==> src/rtl/udatapath_pipe_pkg.sv <==
// Shared constants for the two-stage micro-architecture datapath:
// ALU opcodes, PSR bit positions, IR field positions and the condition-code type.
package udatapath_pipe_pkg;

   // ALU opcodes
   localparam int unsigned ALU_ADD    = 0;
   localparam int unsigned ALU_ADDCC  = 1;
   localparam int unsigned ALU_AND    = 2;
   localparam int unsigned ALU_ANDCC  = 3;
   localparam int unsigned ALU_OR     = 4;
   localparam int unsigned ALU_ORCC   = 5;
   localparam int unsigned ALU_ORNCC  = 6;
   localparam int unsigned ALU_SRL    = 7;
   localparam int unsigned ALU_SLL    = 8;
   localparam int unsigned ALU_INC    = 9;
   localparam int unsigned ALU_PASS_A = 10;

   // PSR bit positions inside the exported {N,Z,V,C} nibble
   localparam int unsigned PSR_N = 3;
   localparam int unsigned PSR_Z = 2;
   localparam int unsigned PSR_V = 1;
   localparam int unsigned PSR_C = 0;

   // IR field positions
   localparam int unsigned IR_REG_FIELD_W = 5;
   localparam int unsigned IR_RD_MSB      = 29;
   localparam int unsigned IR_RD_LSB      = 25;
   localparam int unsigned IR_RS1_MSB     = 18;
   localparam int unsigned IR_RS1_LSB     = 14;
   localparam int unsigned IR_RS2_MSB     = 4;
   localparam int unsigned IR_RS2_LSB     = 0;
   localparam int unsigned IR_I_BIT       = 13;
   localparam int unsigned IR_OP_HI_MSB   = 31;
   localparam int unsigned IR_OP_HI_LSB   = 30;
   localparam int unsigned IR_OP_LO_MSB   = 24;
   localparam int unsigned IR_OP_LO_LSB   = 19;

   typedef struct packed {
      logic n;
      logic z;
      logic v;
      logic c;
   } nzvc_t;

   // Opcodes that update the PSR
   function automatic logic is_cc_op(input int unsigned op);
      return op inside {ALU_ADDCC, ALU_ANDCC, ALU_ORCC, ALU_ORNCC};
   endfunction

endpackage

==> src/rtl/udatapath_pipe_alu.sv <==
// Combinational ALU for udatapath_pipe.
// Ports: sel (opcode), a/b (operands), result_c (wrap-around result),
//        nzvc_c (condition codes for this op), set_flags_c (op updates the PSR).
module udatapath_pipe_alu
   import udatapath_pipe_pkg::*;
#(
   parameter int unsigned DATAWIDTH_BUS           = 32,
   parameter int unsigned DATAWIDTH_ALU_SELECTION = 4
)(
   input  logic [DATAWIDTH_ALU_SELECTION-1:0] sel,
   input  logic [DATAWIDTH_BUS-1:0]           a,
   input  logic [DATAWIDTH_BUS-1:0]           b,
   output logic [DATAWIDTH_BUS-1:0]           result_c,
   output nzvc_t                              nzvc_c,
   output logic                               set_flags_c
);

   localparam int unsigned W = DATAWIDTH_BUS;

   int unsigned op;
   logic [W-1:0] add_b;
   logic [W:0]   sum;
   logic         is_add;

   // Shared adder serves ADD, ADDCC and INC; V/C only meaningful for those
   always_comb begin
      op          = 32'(sel);
      add_b       = (op == ALU_INC) ? W'(1) : b;
      sum         = {1'b0, a} + {1'b0, add_b};
      is_add      = op inside {ALU_ADD, ALU_ADDCC, ALU_INC};
      result_c    = '0;
      case (op)
         ALU_ADD, ALU_ADDCC, ALU_INC: result_c = sum[W-1:0];
         ALU_AND, ALU_ANDCC:          result_c = a & b;
         ALU_OR, ALU_ORCC:            result_c = a | b;
         ALU_ORNCC:                   result_c = a | ~b;
         ALU_SRL:                     result_c = a >> b[4:0];
         ALU_SLL:                     result_c = a << b[4:0];
         ALU_PASS_A:                  result_c = a;
         default:                     result_c = '0;
      endcase
      nzvc_c.n    = result_c[W-1];
      nzvc_c.z    = (result_c == '0);
      nzvc_c.v    = is_add && (a[W-1] == add_b[W-1]) && (result_c[W-1] != a[W-1]);
      nzvc_c.c    = is_add && sum[W];
      set_flags_c = is_cc_op(op);
   end

endmodule

==> src/rtl/udatapath_pipe.sv <==
// Two-stage micro-architecture datapath: EX (operand read + ALU, registered
// into WB) and WB (register-file write, waiting on data memory for loads).
// Optional macro UDATAPATH_PIPE_FORWARD_EN: bypass the WB value to EX reads;
// without it a matching read stalls the handshake until the write lands.
// Ports:
//   uDataPathPipe_CLOCK_50 / _RESET_InLow      clock, async active-low reset
//   _IR_Load_In / _IR_Data_In                  instruction register load
//   _Uop_Valid_In / _Uop_Ready_Out             micro-op handshake
//   _ALU_Selection_In, _MUX_{A,B,C}_MIR(_Selector), _RegWrite_In, _MemRead_In
//   _DataMemory_Data_In / _DataMemory_Valid_In load return
//   _Result_Out / _Result_Valid_Out            WB value and completion pulse
//   _Reg_IR_OP, _Reg_IR_IR13                   IR fields for control
//   _PSR_NZVC_Out                              registered condition codes
module udatapath_pipe
   import udatapath_pipe_pkg::*;
#(
   parameter int unsigned DATAWIDTH_BUS               = 32,
   parameter int unsigned REG_COUNT                   = 32,
   parameter int unsigned DATAWIDTH_BUS_REG_MIR_FIELD = 6,
   parameter int unsigned DATAWIDTH_ALU_SELECTION     = 4,
   parameter int unsigned DATAWIDTH_BUS_REG_IR_OP     = 8
)(
   input  logic                                   uDataPathPipe_CLOCK_50,
   input  logic                                   uDataPathPipe_RESET_InLow,
   input  logic                                   uDataPathPipe_IR_Load_In,
   input  logic [DATAWIDTH_BUS-1:0]               uDataPathPipe_IR_Data_In,
   input  logic                                   uDataPathPipe_Uop_Valid_In,
   output logic                                   uDataPathPipe_Uop_Ready_Out,
   input  logic [DATAWIDTH_ALU_SELECTION-1:0]     uDataPathPipe_ALU_Selection_In,
   input  logic [DATAWIDTH_BUS_REG_MIR_FIELD-1:0] uDataPathPipe_MUX_A_MIR,
   input  logic [DATAWIDTH_BUS_REG_MIR_FIELD-1:0] uDataPathPipe_MUX_B_MIR,
   input  logic [DATAWIDTH_BUS_REG_MIR_FIELD-1:0] uDataPathPipe_MUX_C_MIR,
   input  logic                                   uDataPathPipe_MUX_A_MIR_Selector,
   input  logic                                   uDataPathPipe_MUX_B_MIR_Selector,
   input  logic                                   uDataPathPipe_MUX_C_MIR_Selector,
   input  logic                                   uDataPathPipe_RegWrite_In,
   input  logic                                   uDataPathPipe_MemRead_In,
   input  logic [DATAWIDTH_BUS-1:0]               uDataPathPipe_DataMemory_Data_In,
   input  logic                                   uDataPathPipe_DataMemory_Valid_In,
   output logic [DATAWIDTH_BUS-1:0]               uDataPathPipe_Result_Out,
   output logic                                   uDataPathPipe_Result_Valid_Out,
   output logic [DATAWIDTH_BUS_REG_IR_OP-1:0]     uDataPathPipe_Reg_IR_OP,
   output logic                                   uDataPathPipe_Reg_IR_IR13,
   output logic [3:0]                             uDataPathPipe_PSR_NZVC_Out
);

   localparam int unsigned DW         = DATAWIDTH_BUS;
   localparam int unsigned AW         = DATAWIDTH_BUS_REG_MIR_FIELD;
   localparam int unsigned REG_ADDR_W = $clog2(REG_COUNT);

   logic          clk;
   logic          rst_n;
   assign clk   = uDataPathPipe_CLOCK_50;
   assign rst_n = uDataPathPipe_RESET_InLow;

   // Architectural and pipeline state
   logic [DW-1:0] ir;
   logic [DW-1:0] rf [REG_COUNT];
   nzvc_t         psr;
   logic          wb_valid;
   logic          wb_regwrite;
   logic          wb_memread;
   logic [DW-1:0] wb_result;
   logic [AW-1:0] wb_c;

   logic [AW-1:0] addr_a_c, addr_b_c, addr_c_c;
   logic [DW-1:0] opnd_a_c, opnd_b_c, wb_value_c, alu_result_c;
   nzvc_t         alu_nzvc_c;
   logic          alu_set_flags_c;
   logic          wb_done_c, load_wait_c, wb_fwd_c, accept_c, ready_c;

   // Address names a real, writable register (not r0, not beyond the file)
   function automatic logic in_file(input logic [AW-1:0] addr);
      return (addr != '0) && (32'(addr) < REG_COUNT);
   endfunction

   // Operand address muxes; IR fields are zero-extended to the MIR width
   assign addr_a_c = uDataPathPipe_MUX_A_MIR_Selector ? uDataPathPipe_MUX_A_MIR
                                                      : AW'(ir[IR_RS1_MSB:IR_RS1_LSB]);
   assign addr_b_c = uDataPathPipe_MUX_B_MIR_Selector ? uDataPathPipe_MUX_B_MIR
                                                      : AW'(ir[IR_RS2_MSB:IR_RS2_LSB]);
   assign addr_c_c = uDataPathPipe_MUX_C_MIR_Selector ? uDataPathPipe_MUX_C_MIR
                                                      : AW'(ir[IR_RD_MSB:IR_RD_LSB]);

   // WB-stage status; a load completes only in the memory-valid cycle
   assign load_wait_c = wb_valid && wb_memread && !uDataPathPipe_DataMemory_Valid_In;
   assign wb_done_c   = wb_valid && (!wb_memread || uDataPathPipe_DataMemory_Valid_In);
   assign wb_value_c  = (wb_memread && uDataPathPipe_DataMemory_Valid_In)
                        ? uDataPathPipe_DataMemory_Data_In : wb_result;
   assign wb_fwd_c    = wb_valid && wb_regwrite && in_file(wb_c);

   // Operand read: out-of-file and r0 read zero, WB bypass overrides the file
   always_comb begin
      opnd_a_c = '0;
      opnd_b_c = '0;
      if (in_file(addr_a_c)) opnd_a_c = rf[addr_a_c[REG_ADDR_W-1:0]];
      if (in_file(addr_b_c)) opnd_b_c = rf[addr_b_c[REG_ADDR_W-1:0]];
`ifdef UDATAPATH_PIPE_FORWARD_EN
      if (wb_fwd_c && (addr_a_c == wb_c)) opnd_a_c = wb_value_c;
      if (wb_fwd_c && (addr_b_c == wb_c)) opnd_b_c = wb_value_c;
`endif
   end

`ifdef UDATAPATH_PIPE_FORWARD_EN
   assign ready_c = !load_wait_c;
`else
   // Without bypass a read of the pending destination waits for the write
   logic hazard_c;
   assign hazard_c = wb_fwd_c && ((addr_a_c == wb_c) || (addr_b_c == wb_c));
   assign ready_c  = !load_wait_c && !hazard_c;
`endif

   assign accept_c = uDataPathPipe_Uop_Valid_In && ready_c;

   udatapath_pipe_alu #(
      .DATAWIDTH_BUS           (DW),
      .DATAWIDTH_ALU_SELECTION (DATAWIDTH_ALU_SELECTION)
   ) u_alu (
      .sel         (uDataPathPipe_ALU_Selection_In),
      .a           (opnd_a_c),
      .b           (opnd_b_c),
      .result_c    (alu_result_c),
      .nzvc_c      (alu_nzvc_c),
      .set_flags_c (alu_set_flags_c)
   );

   // IR, PSR and EX->WB pipeline register
   always_ff @(posedge clk or negedge rst_n) begin
      if (!rst_n) begin
         ir          <= '0;
         psr         <= '0;
         wb_valid    <= 1'b0;
         wb_regwrite <= 1'b0;
         wb_memread  <= 1'b0;
         wb_result   <= '0;
         wb_c        <= '0;
      end else begin
         if (uDataPathPipe_IR_Load_In) ir <= uDataPathPipe_IR_Data_In;
         if (accept_c) begin
            wb_valid    <= 1'b1;
            wb_regwrite <= uDataPathPipe_RegWrite_In;
            wb_memread  <= uDataPathPipe_MemRead_In;
            wb_result   <= alu_result_c;
            wb_c        <= addr_c_c;
            if (alu_set_flags_c) psr <= alu_nzvc_c;
         end else if (wb_done_c) begin
            // Keep the completed value visible once the stage drains
            wb_valid    <= 1'b0;
            wb_regwrite <= 1'b0;
            wb_memread  <= 1'b0;
            wb_result   <= wb_value_c;
         end
      end
   end

   // Register file write; r0 and out-of-file destinations are dropped
   always_ff @(posedge clk or negedge rst_n) begin
      if (!rst_n) begin
         for (int unsigned i = 0; i < REG_COUNT; i++) rf[REG_ADDR_W'(i)] <= '0;
      end else if (wb_done_c && wb_regwrite && in_file(wb_c)) begin
         rf[wb_c[REG_ADDR_W-1:0]] <= wb_value_c;
      end
   end

   assign uDataPathPipe_Uop_Ready_Out    = ready_c;
   assign uDataPathPipe_Result_Out       = wb_value_c;
   assign uDataPathPipe_Result_Valid_Out = wb_done_c;
   assign uDataPathPipe_Reg_IR_OP        = DATAWIDTH_BUS_REG_IR_OP'({ir[IR_OP_HI_MSB:IR_OP_HI_LSB],
                                                                     ir[IR_OP_LO_MSB:IR_OP_LO_LSB]});
   assign uDataPathPipe_Reg_IR_IR13      = ir[IR_I_BIT];
   assign uDataPathPipe_PSR_NZVC_Out[PSR_N] = psr.n;
   assign uDataPathPipe_PSR_NZVC_Out[PSR_Z] = psr.z;
   assign uDataPathPipe_PSR_NZVC_Out[PSR_V] = psr.v;
   assign uDataPathPipe_PSR_NZVC_Out[PSR_C] = psr.c;

   // IR bits between rs2 and the immediate flag are not decoded here
   logic unused_ir_bits;
   assign unused_ir_bits = ^ir[IR_I_BIT-1:IR_RS2_MSB+1];

endmodule

==> config.mk <==
export PLATFORM = ihp-sg13g2
export DESIGN_NAME = udatapath_pipe
export DESIGN_NICKNAME = d
export VERILOG_FILES = /design/src/rtl/udatapath_pipe_pkg.sv /design/src/rtl/udatapath_pipe_alu.sv /design/src/rtl/udatapath_pipe.sv
export SDC_FILE = /design/constraint.sdc
export NUM_CORES = 2
export LEC_CHECK = 0
export BUFFER_PORTS_ARGS = -buffer_cell sg13g2_buf_2
export CORE_MARGIN = 17
export CORE_UTILIZATION = 40
export CTS_CLUSTER_SIZE = 4
export DETAILED_ROUTE_END_ITERATION = 10
export PLACE_DENSITY_LB_ADDON = 0.2
export SETUP_SLACK_MARGIN = 0.4
export SKIP_CTS_REPAIR_TIMING = 1
export SLEW_MARGIN = 20
export SYNTH_ARGS = -nofsm -noshare
export SYNTH_HDL_FRONTEND = slang
export SYNTH_SLANG_ARGS = --single-unit
==> constraint.sdc <==
create_clock -name uDataPathPipe_CLOCK_50 -period 7.31 [get_ports uDataPathPipe_CLOCK_50]
set_input_delay 1.462 -clock uDataPathPipe_CLOCK_50 [delete_from_list [all_inputs] [get_ports uDataPathPipe_CLOCK_50]]
set_output_delay 1.462 -clock uDataPathPipe_CLOCK_50 [all_outputs]
set_load 0.01 [all_outputs]
Yosys cells after proc, flatten, opt, wreduce, memory -nomap -nowiden
Cells that the tools add are included.

storage, ports and cells
  bits in registers = 1101
  latch bits = 0
  bits in writable memories = 0
  bits in read-only memories = 0
  input bits = 96
  output and inout bits = 47
  word-level logic and storage cells = 132
  memories = 0

operators by class
  add/subtract/negate cells = 1
  $mul = 0
  div/mod/pow operators = 0
  order comparisons = 7
  eq/ne operators = 14
  shift operators = 2
  multiplexer cells = 23
  bitwise operators = 7
  reductions and logical operators = 36

operator list
  cell                                                                    count
  1024-bit bitwise mux                                                    1
  32-bit two-way mux                                                      11
  32-bit binary-select mux with 5-bit select                              2
  32-bit one-hot mux with 7 select lines                                  1
  32-bit demux with 5-bit select                                          1
  32-bit OR                                                               2
  32-bit by 32-bit adder with 33-bit output                               1
  32-bit AND                                                              1
  32-bit logical NOT                                                      1
  32-bit inverter                                                         1
  32-bit by 5-bit left shift with 32-bit output                           1
  32-bit by 5-bit right shift with 32-bit output                          1
  6-bit >= comparator (second input constant)                             3
  1-bit logical AND                                                       18
  6-bit < comparator (second input constant)                              3
  6-bit two-way mux                                                       3
  5-bit inverter with 6-bit output                                        3
  6-bit nonzero test                                                      3
  4-bit by 3-bit equality test with 1-bit output (second input constant)  4
  4-bit equality test (second input constant)                             3
  6-bit equality test                                                     2
  4-bit by 2-bit equality test with 1-bit output (second input constant)  2
  6-bit by 1-bit < comparator with 1-bit output (second input constant)   1
  4-bit by 1-bit equality test with 1-bit output (second input constant)  1
  12 further kinds                                                        20

Depth between registers and ports, before layout
  depth after elaboration = 11
  gate-level depth with buffers = 31
  gate-level depth less buffers = 18

Hierarchy
A second synthesis with hierarchy kept.

unflattened totals
  cell total of the unflattened synthesis = 7284
  area, all modules = 124603.1 µm²

modules (own cells, without submodules)
  module              times used  cells an instance  area an instance (µm²)
  udatapath_pipe      1           5932               109449.6
  udatapath_pipe_alu  1           1352               15153.5

Worst setup path before layout
No wires, ideal clock.

  path kind = input port to flip-flop
  from = in uDataPathPipe_MUX_A_MIR_Selector
  to = reg psr (netlist bit uDataPathPipe_PSR_NZVC_Out[2])
  arrival time = 4.542 ns
  slack = 2.641 ns
  stages = 28
  cell sequence = buf_8 > mux2_1 > buf_8 > buf_16 > buf_8 > buf_8 > buf_8 > buf_8 > buf_8 > buf_8 > buf_8 > buf_8 > mux4_1 > a221oi_1 > a221oi_1 > buf_4 > mux4_1 > and2_1 > a21o_1 > buf_1 > mux2_1 > and2_1 > or4_1 > or4_1 > nor4_1 > nand4_1 > or4_1 > o21ai_1

on the way
  cells in the longest elaborated chain, start to end = 9
  elaborated cells between the ends (all ways) = 24
  those cells by class = add/sub (1); order compare (1); eq/ne (1); shift (2); mux (6); bitwise (4); reduce/logical (9)

RTL lines
  what                                                                     line                      text
  start, declared                                                          udatapath_pipe.sv:33      input logic uDataPathPipe_MUX_A_MIR_Selector,
  6-bit two-way mux *                                                      udatapath_pipe.sv:78      assign addr_a_c = uDataPathPipe_MUX_A_MIR_Selector ? uDataPathPipe_MUX_A_MIR
  5-bit inverter with 6-bit output (implied by the code)                   udatapath_pipe.sv:96      if (in_file(addr_a_c)) opnd_a_c = rf[addr_a_c[REG_ADDR_W-1:0]];
  32-bit binary-select mux with 5-bit select                               udatapath_pipe.sv:96
  32-bit two-way mux (implied by the code) (2 in series)                   udatapath_pipe.sv:96
  32-bit two-way mux                                                       udatapath_pipe.sv:96
  32-bit by 32-bit adder with 33-bit output, or another cell as far along  udatapath_pipe_alu.sv:29  sum = {1'b0, a} + {1'b0, add_b};
  32-bit one-hot mux with 7 select lines                                   udatapath_pipe_alu.sv:32  case (op)
  32-bit logical NOT                                                       udatapath_pipe_alu.sv:43  nzvc_c.z = (result_c == '0);
  end signal, assigned                                                     udatapath_pipe.sv:145     if (alu_set_flags_c) psr <= alu_nzvc_c;
  end, declared                                                            udatapath_pipe.sv:59      nzvc_t psr;

Every way passes the cells marked *; elsewhere a longest branch is shown, timed or not. The select of a mux whose other input is x is not followed.
A chain may end at the register's enable or synchronous reset.

Worst setup path in the final report
Ends and elaborated chain as after synthesis.

==> results.toml <==
[outcome]
status = "finished, violations left"
violations = "max-fanout violations"

[sta]
finalMaxSlewViolations = 0
rsz0062_at_grt = "no"
setup_tns_ns = 0
finalSetupViolCount = 0
hold_ws_ns = 0.280
fin_ws_ns = 0.714
drv_fanout = 1
hold_viol = 0
period_share = 0.902
period_minus_slack_ns = 6.60
worstMarginPinSlew_ns = 1.24
fmaxAchievable_mhz = 152
max_slew_margin = 0.507
finalClockSkew_ns = 0.0601

[placed_design]
place_inst = 8205
port_buffers = 134
gp_congestion = 0.654
dpl_cell_area_um2 = 127000
place_ws_ns = 0.448
hpwl_um = 362000

[clock_tree]
cts_tree = "done"
cts_buffers = 347
cts_buffer_depth = 4
root_buffer = "buf_16"
path_clk_slew_ns = 0.02
htree_levels = 6
cts.sinks = 1061
clkLatencyLatePin_ns = 0.48

[yosys]
synth-seq-cells = 1061
syn_area_um2 = 128000
yosys_warnings = 1
syn_avg_cell_area_um2 = 16.2
synth_cell_types = 40
syn_inst = 7893
ys_seq_area_frac = 0.406
synthesis.nets = 7989

[hold_path]
holdPathEnd = "uDataPathPipe_PSR_NZVC_Out[2]$_DFFE_PN0P_"
hp-class = "register to register"
min_delay_path_depth = 2
hp-start = "uDataPathPipe_PSR_NZVC_Out[2]$_DFFE_PN0P_"

[floorplan]
chipHeight_um = 600
fp-row-count = 149
io-pin-count = 143
die_w_um = 600
core_um2 = 318000
taps = 0
start_util = 0.402
fp.dieArea_um2 = 360000

[finish]
n_antenna_cell = 0
regArea_um2 = 52000
finalInstanceArea_um2 = 144000
layout.cells.non_filler = 8584
syn2layout_area_growth_pct = 12.3
utilization = 0.452
multi_input_area_um2 = 63100
nets = 8650
n_fill_cell = 18900
drive_gt1_frac = 0.0763

[global_route]
grt_pass1_vias = 64700
antenna_found_initial = 7
grt_max_degree = 17
grt_pass1_wl_um = 614000
grt.total_usage = 0.157
grt-ovfl-total = 0

[critical_path]
end_kind = "register"
crit_type = "primary input to register"
path_max_fanout = 7
reg2reg_depth = 18
cp.arrival_ns = 6.90
r2r_slack_ns = 1.68
startpoint = "uDataPathPipe_MUX_A_MIR_Selector"
cp.required_ns = 7.61
cp-start-kind = "primary input"
r2r_start = "ir[17]$_DFFE_PN0P_"
worstReg2RegEnd = "uDataPathPipe_PSR_NZVC_Out[2]$_DFFE_PN0P_"

[route]
wl_metal2_um = 193000
drt_iter0_markers = 7041
wirelength_um = 454000
wl_per_cell_um = 52.9
vias = 69000
wl_metal3_um = 209000
viasPerCell = 8.03
drc = 0
drtAntennaViolNets = 0
wl_metal4_um = 46000
first_pass_iters = 5

[power_and_ir_drop]
ir_drop_mv = 3.88
power_density_nw_per_um2 = 165
p_leak_nw = 11800
finalPower_mw = 23.7

[flow_run]
maxCapViolCount = 0
-- registers in the layout (all words and copies together) (netlist names) --
signal,flops
wb_memread,1
ir,24
wb_c,6
wb_valid,1
uDataPathPipe_PSR_NZVC_Out,4
wb_regwrite,1
rf,992
wb_result,32
-- synth_stat cells, drive strengths merged --
library cell     n  share of area
nor3            79         0.0058
or3             17         0.0017
nand2b         116         0.0083
and3            41         0.0041
xor2            17         0.0019
nor4            43         0.0040
dfrbpq        1061           0.41
and2           131         0.0093
inv            142         0.0061
nand2         1342          0.076
nand3          155          0.011
o21ai         1214          0.086
mux2           587          0.083
a22oi          213          0.018
nor2           400          0.023
buf           1080          0.095
or2             63         0.0045
xnor2           33         0.0037
nor2b           65         0.0049
nand3b          22         0.0022
nand4           65         0.0055
a221oi         289          0.033
a21o            83         0.0082
mux4           229          0.068
or4             16         0.0018
a21oi          370          0.026
and4            20         0.0023
-- routing by layer --
layer,GRT usage,part of all wire,vias up
Metal1,-,-,30300
Metal4,0.0212,0.10,348
Metal5,0.00618,0.015,-
Metal2,0.346,0.42,34000
Metal3,0.262,0.46,4368
-- worst max-delay path, stage by stage --
cell and delay, ns:
buf_2 0.12, buf_1 0.13, buf_1 0.17, nor2_1 0.24, a22oi_1 0.66, nor3_1 0.91
nand4_1 0.50, nand3_1 0.17, xnor2_1 0.17, a221oi_1 0.11, a21o_1 0.24, a221oi_1 0.47
or3_1 0.25, mux2_1 0.20, a21oi_1 0.20, nand2_1 0.09, nor4_1 0.24, buf_2 0.15
nand4_1 0.13, or4_1 0.19, o21ai_1 0.07
-- layout make-up --
cell class              instances  share of cell area
inverters                     142             0.00542
repair buffers               1392              0.0745
clock inverters                 2           0.0000884
clock buffers                 377               0.119
flip-flops and latches       1061               0.362
multi-input cells            5610               0.439
-- logic make-up (layout without fill, tap and decap cells) --
family | count (synthesis) | in the layout | share of synthesized area
compound gates | 2169 | 2169 | 0.172
buf+inv | 1222 | 1913 | 0.101
xor+xnor | 50 | 50 | 0.00567
simple gates | 2575 | 2575 | 0.164
mux | 816 | 816 | 0.151
flops | 1061 | 1061 | 0.406
-- report_power, final --
| part | internal [mW] | switching, mW | total, mW |
|---|---|---|---|
| Clock | 7.47 | 2.75 | 10.2 |
| Sequential | 8.98 | 0.439 | 9.42 |
| Combinational | 1.48 | 2.54 | 4.03 |
-- worst max path at each step --
stage                                                endpoint  slack (ns)  depth (start not counted)
floorplan           uDataPathPipe_PSR_NZVC_Out[2]$_DFFE_PN0P_        2.64                         28
global placement    uDataPathPipe_PSR_NZVC_Out[2]$_DFFE_PN0P_        0.38                         24
detailed placement  uDataPathPipe_PSR_NZVC_Out[2]$_DFFE_PN0P_        0.45                         24
CTS                 uDataPathPipe_PSR_NZVC_Out[2]$_DFFE_PN0P_        0.94                         24
global route        uDataPathPipe_PSR_NZVC_Out[2]$_DFFE_PN0P_        0.63                         24
finish              uDataPathPipe_PSR_NZVC_Out[2]$_DFFE_PN0P_        0.71                         21
-- layout by cell type (no fill, tap or decap), types with 115 or more instances in the layout --
master	synthesis	layout
buf_1	623	1156
nand3_1	155	155
nor2_1	391	391
nand2b_1	115	115
nand2_1	1336	1336
a22oi_1	213	213
and2_1	131	131
buf_16	15	377
buf_2	167	220
a21oi_1	365	365
o21ai_1	1214	1214
inv_1	139	140
dfrbpq_1	1061	1061
a221oi_1	289	289
mux2_1	586	586
mux4_1	229	229
(Power assumes the default switching activity.)
